[src/rtl/payload_scan_ctrl.sv]
// payload_scan_ctrl: per-packet sequencer for the payload engine array (clear, scan, flush, report).
// Define PAYLOAD_SCAN_CTRL_STATS_EN to build the packet/match/truncation statistics counters.
module payload_scan_ctrl #(
    parameter int unsigned NUM_ENGINES  = 64,
    parameter int unsigned MAX_BYTES    = 1500,
    parameter int unsigned FLUSH_CYCLES = 2
) (
    input  logic                   clk,
    input  logic                   rst,
    input  logic [7:0]             s_tdata,
    input  logic                   s_tvalid,
    input  logic                   s_tlast,
    output logic                   s_tready,
    output logic                   eng_sod,
    output logic                   eng_en,
    output logic [7:0]             eng_char,
    output logic                   eng_char_vld,
    input  logic [NUM_ENGINES-1:0] eng_match,
    output logic [NUM_ENGINES-1:0] m_match,
    output logic [15:0]            m_len,
    output logic                   m_trunc,
    output logic                   m_valid,
    input  logic                   m_ready
`ifdef PAYLOAD_SCAN_CTRL_STATS_EN
    ,
    output logic [31:0]            stat_pkts,
    output logic [31:0]            stat_match_pkts,
    output logic [31:0]            stat_trunc_pkts
`endif
);

    typedef enum logic [2:0] {
        StIdle,
        StClear,
        StScan,
        StDrain,
        StFlush,
        StReport
    } state_e;

    localparam logic [15:0] MaxLen    = 16'(MAX_BYTES);
    localparam logic [3:0]  FlushLast = 4'(FLUSH_CYCLES);

    state_e                 state_q;
    logic [15:0]            len_q;
    logic [15:0]            len_inc;
    logic                   trunc_q;
    logic [3:0]             flush_cnt_q;
    logic                   sod_q;
    logic                   en_q;
    logic                   vld_q;
    logic [7:0]             char_q;
    logic [NUM_ENGINES-1:0] match_q;
    logic [15:0]            m_len_q;
    logic                   m_trunc_q;
    logic                   m_valid_q;

    // Ready is a pure decode of the registered state, so it never depends on s_tvalid.
    assign s_tready = (state_q == StScan) || (state_q == StDrain);
    assign len_inc  = (len_q == 16'hFFFF) ? len_q : len_q + 16'd1;

    always_ff @(posedge clk) begin
        if (rst) begin
            state_q     <= StIdle;
            len_q       <= '0;
            trunc_q     <= 1'b0;
            flush_cnt_q <= '0;
            sod_q       <= 1'b1;
            en_q        <= 1'b0;
            vld_q       <= 1'b0;
            char_q      <= '0;
            match_q     <= '0;
            m_len_q     <= '0;
            m_trunc_q   <= 1'b0;
            m_valid_q   <= 1'b0;
        end else begin
            sod_q <= 1'b0;
            en_q  <= 1'b0;
            vld_q <= 1'b0;
            unique case (state_q)
                StIdle: begin
                    if (s_tvalid) begin
                        state_q <= StClear;
                        sod_q   <= 1'b1;
                        len_q   <= '0;
                        trunc_q <= 1'b0;
                    end
                end
                StClear: begin
                    state_q <= StScan;
                end
                StScan: begin
                    if (s_tvalid) begin
                        en_q   <= 1'b1;
                        vld_q  <= 1'b1;
                        char_q <= s_tdata;
                        len_q  <= len_inc;
                        if (s_tlast) begin
                            state_q     <= StFlush;
                            flush_cnt_q <= '0;
                        end else if (len_inc == MaxLen) begin
                            // More bytes must follow, so the packet is already known to overflow.
                            state_q <= StDrain;
                            trunc_q <= 1'b1;
                        end
                    end
                end
                StDrain: begin
                    if (s_tvalid) begin
                        len_q <= len_inc;
                        if (s_tlast) begin
                            state_q     <= StFlush;
                            flush_cnt_q <= '0;
                        end
                    end
                end
                StFlush: begin
                    // One extra cycle after the last pulse lets the engines settle before sampling.
                    if (flush_cnt_q == FlushLast) begin
                        state_q <= StReport;
                    end else begin
                        en_q        <= 1'b1;
                        flush_cnt_q <= flush_cnt_q + 4'd1;
                    end
                end
                StReport: begin
                    if (!m_valid_q) begin
                        match_q   <= eng_match;
                        m_len_q   <= len_q;
                        m_trunc_q <= trunc_q;
                        m_valid_q <= 1'b1;
                    end else if (m_ready) begin
                        m_valid_q <= 1'b0;
                        state_q   <= StIdle;
                    end
                end
                default: begin
                    state_q <= StIdle;
                end
            endcase
        end
    end

    assign eng_sod      = sod_q;
    assign eng_en       = en_q;
    assign eng_char     = char_q;
    assign eng_char_vld = vld_q;
    assign m_match      = match_q;
    assign m_len        = m_len_q;
    assign m_trunc      = m_trunc_q;
    assign m_valid      = m_valid_q;

`ifdef PAYLOAD_SCAN_CTRL_STATS_EN
    logic [31:0] stat_pkts_q;
    logic [31:0] stat_match_q;
    logic [31:0] stat_trunc_q;
    logic        res_hs;

    assign res_hs = m_valid_q && m_ready;

    always_ff @(posedge clk) begin
        if (rst) begin
            stat_pkts_q  <= '0;
            stat_match_q <= '0;
            stat_trunc_q <= '0;
        end else if (res_hs) begin
            stat_pkts_q <= stat_pkts_q + 32'd1;
            if (|match_q) begin
                stat_match_q <= stat_match_q + 32'd1;
            end
            if (m_trunc_q) begin
                stat_trunc_q <= stat_trunc_q + 32'd1;
            end
        end
    end

    assign stat_pkts       = stat_pkts_q;
    assign stat_match_pkts = stat_match_q;
    assign stat_trunc_pkts = stat_trunc_q;
`endif

endmodule

[config.mk]
export PLATFORM = asap7
export DESIGN_NAME = payload_scan_ctrl
export DESIGN_NICKNAME = d
export VERILOG_FILES = /design/src/rtl/payload_scan_ctrl.sv
export SDC_FILE = /design/constraint.sdc
export NUM_CORES = 1
export LEC_CHECK = 0
export ABC_AREA = 1
export BUFFER_PORTS_ARGS = -buffer_cell BUFx4_ASAP7_75t_R
export CAP_MARGIN = 20
export CORE_MARGIN = 1
export CORE_UTILIZATION = 50
export CORNER = BC
export CTS_BUF_LIST = BUFx8_ASAP7_75t_R
export DETAILED_ROUTE_END_ITERATION = 8
export PLACE_DENSITY = 0.91
export SLEW_MARGIN = 10
export SYNTH_ARGS = -nofsm -noshare
export SYNTH_HDL_FRONTEND = slang
export SYNTH_SLANG_ARGS = --single-unit
[constraint.sdc]
# times in ps, capacitances in fF
create_clock -name clk -period 260 [get_ports clk]
set_clock_uncertainty 15 [all_clocks]
set_input_delay 26 -clock clk [delete_from_list [all_inputs] [get_ports clk]]
set_output_delay 26 -clock clk [all_outputs]
set_load 5 [all_outputs]
==> results of run 1 <==
==> layer usage <==
layer	wire (um)	global-route usage, %	vias to the layer above	part of all wire [%]
M5	107	4.77	0	5.5
M4	213	3.33	113	11
M1	-	-	2692	-
M2	717	24.0	3549	37
M3	918	19.5	548	47
M6	0	0	0	0
M7	0	0	-	0
==> cells in the mapped netlist, drive strengths merged <==
cell    number
OR5         65
DFFHQN     117
INV        137
AND4         2
BUF         60
AOI21       12
NOR3         2
AO32         9
OAI22        2
AO21        15
AND2        21
NAND3        4
OR2          1
AOI211       1
AND3        10
OA211       83
XOR2         2
OAI21       13
OA21        22
NAND2       47
OR3          2
OR4          2
NOR2        45
==> per-stage QoR <==
stage / utilization [%] / cells
2_1_floorplan: - / 674
3_3_place_gp: 62.6 / 911
3_5_place_dp: 62.6 / 911
4_1_cts: 66.3 / 963
5_1_grt: 66.7 / 968
6_report: 66.7 / 968
==> logic make-up after synthesis <==
kind of cell           share of synthesized area, %
AO/OA/AOI/OAI                                  21.2
XOR/XNOR                                      0.386
AND/OR/NAND/NOR                                24.6
flip-flops                                     41.0
buffers and inverters                          12.8
==> power by group through the flow <==
stage | Clock (mW) | Combinational [mW] | Sequential (mW)
after floorplan | 0 | 0.570 | 0.841
after global placement | 0 | 0.725 | 0.854
after detailed placement | 0 | 0.726 | 0.855
after CTS | 0.663 | 0.735 | 0.833
after global routing | 0.683 | 0.765 | 0.835
final | 0.657 | 0.739 | 0.832
==> final cells by class <==
type	instances	area share (%)
Multi-Input combinational cell	360	35.5
Sequential cell	117	31.4
Timing Repair Buffer	228	20.9
Inverter	137	5.52
Clock buffer	18	2.90
Tap cell	94	2.52
Clock inverter	14	1.34
==> flip-flops by register name, summed over array words and instances, names as in the netlist <==
name,flops
m_match,64
len_q,16
m_len,16
eng_char,8
flush_cnt_q,4
state_q,3
eng_char_vld,1
eng_en,1
eng_sod,1
m_trunc,1
m_valid,1
trunc_q,1
==> repair_timing <==
| item | CTS | global route |
|---|---|---|
| endpoints found under the setup margin | 0 | 3 |
| endpoints found under the hold margin | 12 | 0 |
| setup buffers | 0 | 5 |
| resized for setup | 0 | 1 |
| hold buffers | 20 | 0 |
==> worst max-delay path by stage <==
stage | start | endpoint | slack, ps | depth (start not counted)
final | len_q[1] | state_q[0] | 17 | 12
after global routing | len_q[2] | state_q[0] | 6 | 11
after detailed placement | len_q[1] | state_q[2] | 5 | 12
after global placement | len_q[1] | state_q[2] | 11 | 12
after floorplan | len_q[0] | state_q[2] | 4 | 12
after CTS | len_q[1] | state_q[2] | 6 | 12
==> worst min-delay path, stage by stage <==
cell	delay (ps)
BUFx4	15
AOI21x1	8
AO21x1	13
AND2x2	14
==> summary.md, run 1 <==
| Metric | Value |
|---|---|
| Commonest non-fill, non-tap cell in the layout | `BUFx4` |
| Final nets | `938` |
| Synth area leaders | `DFFHQNx1 (41%), OA211x2 (12%), OR5x1 (9.1%), INVx1 (7.2%), BUFx2 (5.0%)` |
| Detailed router's first-iteration violation count | `254` |
| Root buffer selected by CTS | `BUFx8` |
| Post-Route Setup TNS | `0 ps` |
| Number of port buffers | `170` |
| CTS H-tree lvls | `4` |
| Worst Setup Slack, final | `16.9 ps` |
| Worst path max stage delay | `approximately 44 ps` |
| Cell count after synthesis | `674` |
| Count of clock tree sinks | `between 100 and 150` |
| Via count of the first global-routing pass | `6,253` |
| Status | `completed` |
| Detailed-route wire length per cell | `2.02 um` |
| End of the worst hold path | `m_valid` |
| Shortest clock period the worst path allows after layout | `243 ps` |
| Antenna cells | `0` |
| Net switching power figure | `a little under 0.8 mW` |
| I/O Pins | `about 170` |
| Residual DRC | `0` |
| Cell type group with the largest total delay on the critical path | `simple AND/OR/NAND/NOR gates` |
| Data arrival time of the critical path | `271 ps` |
| Total track usage | `10.5%` |
| Count of distinct cell types in the synthesized netlist | `28` |
| Post-Syn Area | `between 80 and 90 um2` |
| Worst setup EP type | `register` |
| Minimum setup slack among reg-to-reg paths | `17 ps` |
| Die W | `14.9 um` |
| Finish-stage setup viols | `0` |
| Detail-routed via count per cell | `7.13` |
| Proportion of layout cells with a drive suffix above 1 | `45.8%` |
| Hpwl dp | `1.35 mm` |
| Worst-case hold slack | `about 3.6 ps` |
| Min-Delay Startpoint | `m_ready` |
| Leakage power figure | `slightly below 80 nW` |
| Latest clock arrival within the worst-skew pair | `48 ps` |
| Leading cell types in the layout, fill and taps excluded | `BUFx4 (170), INVx1 (136), DFFHQNx1 (117)` |
| Synthesis-stage register bit count | `around 120` |
| Worst slack at placement | `5.08 ps` |
| Number of fillers in the final layout | `between 700 and 800` |
| Sw Share | `about 36%` |
| Overall die area | `222 um2` |
| Count of endpoints failing hold in the final timing report | `0` |
| Crit path cell chain | `NOR2x2, NAND2x2, NOR2x2, NAND2x2, BUFx6f, OAI21x1, NAND2x2, NOR2x1, NAND2x1, OAI21x1, NAND2x2, AOI21x1` |
| Share of power burned in the clock network | `29.5%` |
| Congestion Overflow GR | `0` |
| Clock tree buffer depth | `2` |
| Cell Int Power | `1.44 mW` |
| Hold Path Stages | `4` |
| TritonCTS clock tree | `done` |
| Worst reg2reg path endpoint | `state_q[0]` |
| Sequential share of the synthesized area | `41.0%` |
| Power, Total | `2.23 mW` |
| Register clock-pin slew on the reported worst setup and hold paths | `12 ps` |
| Number of cell rows | `47` |
| Wirelength, routed | `1.96 mm` |
| Placement Cell Area | `roughly 100 um2` |
| Worst-path cell with the longest stage delay | `DFFHQNx1` |
| Sequential cell area | `34.1 um2` |
| Final weighted congestion of routability-driven global placement | `roughly 0.58` |
| Flop pwr share | `between 30% and 40%` |
| First-pass GRT wire length | `3.08 mm` |
| RSZ-0062 raised after global routing | `no` |
| CP dominant cell by count | `NAND2x2` |
| Hold Crit Class | `in2reg` |
| Antenna viol nets, final | `0` |
| Starting utilization of the core area | `51.0%` |
| Total core area | `163 um2` |
| Fin. max-slew vios | `0` |
| Slew at the pin closest to its max-slew limit | `81.4 ps` |
| CP Data Required Time | `287 ps` |
| Pin count of the biggest net entering global routing | `between 60 and 70` |
| Area growth, synth to finish | `30.8%` |
| Buf+Inv Stages, Crit Path | `1` |
| Library cell occupying the most area in the post-synthesis netlist | `DFFHQNx1` |
| Final worst path period share | `93.5%` |
| Worst flop-to-flop path startpoint | `len_q[1]` |
| Kind of launch point of the worst setup path | `register` |
| Combined area of the multi-input logic cells | `between 30 and 40 um2` |
| Combinational group share of total power | `33.2%` |
| Pwr Density | `20,500 nW/um2` |
| Yosys warnings | `1` |
| Max Freq | `4110 MHz` |
| Share of Yosys cell area claimed by the top area cell type | `41.0%` |
| Die height | `between 10 and 15 um` |
| Inserted Clock Buffers | `17` |
| Final instance area | `109 um2` |
| Maximum Capacitance Violations | `0` |
| Critical Path Fanout Max | `8` |
| IR Drop Worst-Case VDD | `6420 uV` |
| Number of search-and-repair iterations in the first detailed-routing pass | `4` |
| Synthesized area per cell | `around 0.12 um2` |
| Setup CP Type | `reg2reg` |
| Total number of vias | `6,902` |
| Post-Syn Nets | `751` |
| Rel. slew slack | `about 75%` |
| Depth of the worst register-to-register path | `12` |
No activity file was read; power rests on OpenSTA's default activity.
==> run 2, diff against run 1 <==
--- a/config.mk
+++ b/config.mk
@@ -8,6 +8,7 @@
 export ABC_AREA = 1
 export BUFFER_PORTS_ARGS = -buffer_cell BUFx4_ASAP7_75t_R
 export CAP_MARGIN = 20
+export CORE_ASPECT_RATIO = 1.2
 export CORE_MARGIN = 1
 export CORE_UTILIZATION = 50
 export CORNER = BC
@@ -18,3 +19,4 @@
 export SYNTH_ARGS = -nofsm -noshare
 export SYNTH_HDL_FRONTEND = slang
 export SYNTH_SLANG_ARGS = --single-unit
+export TNS_END_PERCENT = 100
==> run 2 against run 1 <==
Effect of this change:
- clock power shrank 2%
- sequential share of layout area grew 0.17 points
- global-route usage shrank 0.17 points
- final cell count grew 0.62%
- via count shrank 2.1%
- clock-buffer cell count grew 1
- total power shrank 0.92%
- worst hold slack lost 0.92 ps
- setup slack lost 4.6 ps
- register-to-register slack lost 5 ps
==> summary.md, run 2 (synthesis results as in run 1) <==
| Metric | Value |
|---|---|
| CTS H-tree lvls | `4 (unchanged)` |
| Worst Setup Slack, final | `12.2 ps (was 16.9 ps)` |
| Commonest non-fill, non-tap cell in the layout | `BUFx4 (unchanged)` |
| I/O Pins | `171 (unchanged)` |
| Fin. max-slew vios | `0 (unchanged)` |
| Final worst path period share | `95.3% (was 93.5%)` |
| Number of search-and-repair iterations in the first detailed-routing pass | `4 (unchanged)` |
| CP dominant cell by count | `AOI21x1 (was NAND2x2)` |
| Inserted Clock Buffers | `17 (unchanged)` |
| Antenna cells | `0 (unchanged)` |
| Congestion Overflow GR | `0 (unchanged)` |
| Leading cell types in the layout, fill and taps excluded | `BUFx4 (170), INVx1 (136), DFFHQNx1 (117) (unchanged)` |
| Final nets | `934 (was 938)` |
| IR Drop Worst-Case VDD | `6060 uV (was 6420 uV)` |
| Total number of vias | `6,755 (was 6,902)` |
| Final weighted congestion of routability-driven global placement | `0.554 (was 0.579)` |
| Die W | `13.8 um (was 14.9 um)` |
| Detail-routed via count per cell | `6.94 (was 7.13)` |
| Register clock-pin slew on the reported worst setup and hold paths | `12 ps (about the same)` |
| Critical Path Fanout Max | `12 (was 8)` |
| Leakage power figure | `75.6 nW (was 76.9 nW)` |
| Setup CP Type | `reg2reg (unchanged)` |
| Number of port buffers | `170 (unchanged)` |
| Pin count of the biggest net entering global routing | `66 (was 68)` |
| Area growth, synth to finish | `30.0% (was 30.8%)` |
| Number of fillers in the final layout | `794 (was 778)` |
| Inst Count DP | `921 (was 911)` |
| Count of endpoints failing hold in the final timing report | `0 (unchanged)` |
| Final standard cell count with taps included and fillers excluded | `974 (was 968)` |
| Proportion of layout cells with a drive suffix above 1 | `45.5% (was 45.8%)` |
| Worst slack at placement | `8.56 ps (was 5.08 ps)` |
| RSZ-0062 raised after global routing | `no (unchanged)` |
| Residual DRC | `0 (unchanged)` |
| Root buffer selected by CTS | `BUFx8 (unchanged)` |
| Slew at the pin closest to its max-slew limit | `90.3 ps (was 81.4 ps)` |
| Shortest clock period the worst path allows after layout | `248 ps (was 243 ps)` |
| Data arrival time of the critical path | `270 ps (was 271 ps)` |
| Rel. slew slack | `71.8% (was 74.6%)` |
| Minimum setup slack among reg-to-reg paths | `12 ps (was 17 ps)` |
| Total track usage | `10.4% (was 10.5%)` |
| Pwr Density | `20,400 nW/um2 (was 20,500 nW/um2)` |
| CP Data Required Time | `282 ps (was 287 ps)` |
| Max Freq | `4040 MHz (was 4110 MHz)` |
| Maximum Capacitance Violations | `0 (unchanged)` |
| Overall die area | `222 um2 (about the same)` |
| Hold Crit Class | `in2reg (unchanged)` |
| Worst setup EP type | `register (unchanged)` |
| Crit path cell chain | `NOR2x2, NAND2x2, NOR2x2, NAND2x2, INVx1, AOI21x1, NOR2x1, NAND2x1, NOR2x1, AOI21x1, OAI21x1, AOI21x1 (was NOR2x2, NAND2x2, NOR2x2, NAND2x2, BUFx6f, OAI21x1, NAND2x2, NOR2x1, NAND2x1, OAI21x1, NAND2x2, AOI21x1)` |
| Detailed-route wire length per cell | `1.94 um (was 2.02 um)` |
| Count of clock tree sinks | `117 (unchanged)` |
| Number of cell rows | `52 (was 47)` |
| Worst-case hold slack | `2.69 ps (was 3.61 ps)` |
| Latest clock arrival within the worst-skew pair | `47 ps (was 48 ps)` |
| Total core area | `165 um2 (was 163 um2)` |
| Status | `completed (unchanged)` |
| Finish-stage setup viols | `0 (unchanged)` |
| Number of flip-flops in the largest register | `64 (unchanged)` |
| Via count of the first global-routing pass | `6,386 (was 6,253)` |
| Power, Total | `2.21 mW (was 2.23 mW)` |
| TritonCTS clock tree | `done (unchanged)` |
| Cell type group with the largest total delay on the critical path | `simple AND/OR/NAND/NOR gates (unchanged)` |
| Worst path max stage delay | `55 ps (was 44 ps)` |
| Kind of launch point of the worst setup path | `register (unchanged)` |
| Detailed router's first-iteration violation count | `159 (was 254)` |
| Post-Route Setup TNS | `0 ps (unchanged)` |
| First-pass GRT wire length | `3.04 mm (was 3.08 mm)` |
| Worst-path cell with the longest stage delay | `DFFHQNx1 (unchanged)` |
| Clock tree buffer depth | `2 (unchanged)` |
| Buf+Inv Stages, Crit Path | `1 (unchanged)` |
| Hpwl dp | `1.34 mm (was 1.35 mm)` |
| Starting utilization of the core area | `50.5% (was 51.0%)` |
| Die height | `16.1 um (was 14.9 um)` |
| Wirelength, routed | `1.89 mm (was 1.96 mm)` |
| Antenna viol nets, final | `0 (unchanged)` |
==> run 2: cell types whose count changed in the layout (fill, tap and decap cells not counted) <==
cell          previous run  this run
CKINVDCx5p33             1         0
INVx5                    4         1
BUFx6f                  10         6
BUFx8                   18        19
INVx2                    3         5
INVx4                    4         5
INVx3                    2         3
INVx6                    1         0
==> run 2: timing repair <==
item | CTS | global route
endpoints found under the setup margin | 0 | 2
hold endpoints to repair | 12 | 0
hold buffers | 20 | 0
setup buffers | 0 | 1
resized for setup | 0 | 1
==> run 2: per-layer routing <==
layer  wire (um)  vias up  global-route usage, %
M1             -     2684                      -
M2           658     3474                   21.8
M3           962      480                   21.5
M4           168      117                   3.02
M5           100        0                   4.02
M6             0        0                      0
M7             0        -                      0
==> run 2: area by class of cell <==
type | instances | area (um2) | area share (%)
Clock buffer | 19 | 3.32 | 3.07
Tap cell | 104 | 3.03 | 2.80
Timing Repair Buffer | 224 | 22.1 | 20.5
Multi-Input combinational cell | 360 | 38.5 | 35.6
Sequential cell | 117 | 34.1 | 31.5
Inverter | 137 | 6.01 | 5.55
Clock inverter | 13 | 0.991 | 0.917
==> run 2: stage by stage <==
step / utilization, % / area [um2]
after floorplan: - / 83.2
after global placement: 62.1 / 102
after detailed placement: 62.1 / 102
after CTS: 65.7 / 108
after global routing: 65.7 / 108
final: 65.7 / 108
==> run 2: path summary, 6_finish.rpt <==
path	from	endpoint	cells past startpoint
hold reg to reg	trunc_q	trunc_q	1
setup / recovery	len_q[3]	state_q[2]	12
setup reg to reg	len_q[3]	state_q[2]	12
hold / removal	m_ready	m_valid	4
==> run 2: power by group <==
part           internal [mW]  switching [mW]  leakage (nW)
logic                  0.293           0.440          52.7
registers              0.798          0.0340          19.3
clock network          0.352           0.291          3.58
total                   1.44           0.765          75.6
==> run 2: worst reg2reg max path: cells and delay by family, from the launching register on <==
kind,cells,stage delay [ps]
AND/OR/NAND/NOR,7,104
flip-flops,1,55
AO/OA/AOI/OAI,4,46
buffers and inverters,1,19
==> run 3, diff against run 2 <==
--- a/config.mk
+++ b/config.mk
@@ -15,6 +15,7 @@
 export CTS_BUF_LIST = BUFx8_ASAP7_75t_R
 export DETAILED_ROUTE_END_ITERATION = 8
 export PLACE_DENSITY = 0.91
+export REMOVE_ABC_BUFFERS = 1
 export SLEW_MARGIN = 10
 export SYNTH_ARGS = -nofsm -noshare
 export SYNTH_HDL_FRONTEND = slang
==> run 3 against run 2 <==
Effect of this change:
- final cell count fell by 0.21%
- sequential power fell by 0.5%
- critical path type unchanged
- register-to-register slack got worse by 3 ps
- core utilization fell by 0.39 points
- largest cell class unchanged
- clock-buffer cell count fell by 1
- first-iteration DRC count fell by 6.9%
- sequential share of layout area rose by 0.19 points
- via count rose by 2.0%
- die area did not move
==> summary.md, run 3 (synthesis results as in run 1) <==
| Metric | Value |
|---|---|
| Pwr Density | `20,100 nW/um2 (was 20,400 nW/um2)` |
| Kind of launch point of the worst setup path | `register (unchanged)` |
| Leading cell types in the layout, fill and taps excluded | `BUFx4 (170), INVx1 (142), DFFHQNx1 (117) (was BUFx4 (170), INVx1 (136), DFFHQNx1 (117))` |
| Latest clock arrival within the worst-skew pair | `47 ps (about the same)` |
| Overall die area | `222 um2 (unchanged)` |
| TritonCTS clock tree | `done (unchanged)` |
| Inserted Clock Buffers | `17 (unchanged)` |
| GRT busiest layer | `M2 (unchanged)` |
| Number of port buffers | `170 (unchanged)` |
| First-pass GRT wire length | `3.07 mm (was 3.04 mm)` |
| Commonest non-fill, non-tap cell in the layout | `BUFx4 (unchanged)` |
| Cells resized by post-CTS repair | `0 (unchanged)` |
| Slew at the pin closest to its max-slew limit | `145 ps (was 90.3 ps)` |
| Number of search-and-repair iterations in the first detailed-routing pass | `4 (unchanged)` |
| Finish-stage setup viols | `0 (unchanged)` |
| Inst Count DP | `922 (was 921)` |
| Detail-routed via count per cell | `7.09 (was 6.94)` |
| Wirelength, routed | `1.93 mm (was 1.89 mm)` |
| Total core area | `165 um2 (unchanged)` |
| Data arrival time of the critical path | `269 ps (was 270 ps)` |
| CTS H-tree lvls | `4 (unchanged)` |
| M4 track demand over resource in global routing | `3.44% (was 3.02%)` |
| Residual DRC | `0 (unchanged)` |
| Shortest clock period the worst path allows after layout | `250 ps (was 248 ps)` |
| Leakage power figure | `75.0 nW (was 75.6 nW)` |
| Final standard cell utilization of the core | `65.3% (was 65.7%)` |
| Final nets | `934 (unchanged)` |
| Setup CP Type | `reg2reg (unchanged)` |
| Detailed-route wire length per cell | `1.99 um (was 1.94 um)` |
| IR Drop Worst-Case VDD | `7100 uV (was 6060 uV)` |
| Pin count of the biggest net entering global routing | `69 (was 66)` |
| Proportion of layout cells with a drive suffix above 1 | `44.6% (was 45.5%)` |
| Starting utilization of the core area | `50.5% (unchanged)` |
| Total number of vias | `6,892 (was 6,755)` |
| CP Data Required Time | `279 ps (was 282 ps)` |
| I/O Pins | `171 (unchanged)` |
| Number of cell rows | `52 (unchanged)` |
| Area growth, synth to finish | `29.3% (was 30.0%)` |
| Critical Path Fanout Max | `12 (unchanged)` |
| Detailed router's first-iteration violation count | `148 (was 159)` |
| Die W | `13.8 um (unchanged)` |
| Worst setup EP type | `register (unchanged)` |
| Status | `completed (unchanged)` |
| Fin. max-slew vios | `0 (unchanged)` |
| M3 capacity usage during global routing | `20.4% (was 21.5%)` |
| Antenna cells | `0 (unchanged)` |
| Number of flip-flops in the largest register | `64 (unchanged)` |
| Final worst path period share | `96.3% (was 95.3%)` |
| RSZ-0062 raised after global routing | `no (unchanged)` |
| Final standard cell count with taps included and fillers excluded | `972 (was 974)` |
| Rel. slew slack | `54.7% (was 71.8%)` |
| Via count of the first global-routing pass | `6,348 (was 6,386)` |
| Count of clock tree sinks | `117 (unchanged)` |
| Count of endpoints failing hold in the final timing report | `0 (unchanged)` |
| Antenna viol nets, final | `0 (unchanged)` |
| Hpwl dp | `1.32 mm (was 1.34 mm)` |
| Congestion Overflow GR | `0 (unchanged)` |
| Hold Crit Class | `in2reg (unchanged)` |
| Total track usage | `10.5% (was 10.4%)` |
| Register clock-pin slew on the reported worst setup and hold paths | `12 ps (about the same)` |
| Max Freq | `3990 MHz (was 4040 MHz)` |
| Die height | `16.1 um (unchanged)` |
| Root buffer selected by CTS | `BUFx8 (unchanged)` |
| Maximum Capacitance Violations | `0 (unchanged)` |
| Final weighted congestion of routability-driven global placement | `0.546 (was 0.554)` |
| Clock tree buffer depth | `2 (unchanged)` |
| M2 track demand over resource | `23.8% (was 21.8%)` |
[run 3: path summary, 6_finish.rpt]
path | start | endpoint | slack, ps | depth (start not counted)
hold reg to reg | trunc_q | trunc_q | 24 | 1
setup / recovery | len_q[3] | state_q[0] | 10 | 11
setup reg to reg | len_q[3] | state_q[0] | 10 | 11
hold / removal | rst | state_q[2] | 2 | 4
[run 3: critical path: stages, from the launching register on]
cell and delay [ps]:
DFFHQNx1 55, NOR2x2 15, NAND2x2 15, NOR2x2 14
NAND2x2 28, OA21x2 27, NAND2x2 9, NOR2x1 9
NAND2x1 10, OAI21x1 18, NAND2x2 10, AOI21x1 9
[run 3: routing by layer]
metal  vias to the layer above  wire (um)
M7                           -          0
M6                           0          0
M5                           2        105
M4                         121        177
M3                         463        937
M2                        3624        708
M1                        2682          -
[run 3: report_power, final]
group	leakage, nW	switching, mW	internal (mW)
Combinational	52.7	0.448	0.299
Clock	3.05	0.257	0.323
Sequential	19.3	0.0298	0.799
Total	75.0	0.735	1.42
[run 3: final cells by class]
type	count	area [um2]
clock buffers	18	3.15
clock inverters	12	0.627
fillers	780	57.0
inverters	137	6.01
multi-input cells	360	38.5
flip-flops and latches	117	34.1
well taps	104	3.03
repair buffers	224	22.1
[run 3: what timing repair did]
item / 4_1_cts / 5_1_grt
endpoints found under the hold margin: 12 / 0
setup buffers: 0 / 1
setup endpoints to repair: 0 / 3
hold buffers: 19 / 0
[run 3: metrics by stage]
step / instance area [um2] / worst slack, ps / TNS [ps] / hold slack, ps / total power, mW
after global routing: 108 / 0.813 / 0 / 0.713 / 2.21
final: 108 / 9.57 / 0 / 2.39 / 2.16
after global placement: 102 / 11.4 / 0 / 22.9 / 1.58
after floorplan: 78.5 / -236 / -22165 / 5.73 / 1.36
after CTS: 107 / 8.01 / 0 / 0.806 / 2.16
after detailed placement: 102 / 8.50 / 0 / 23.4 / 1.58
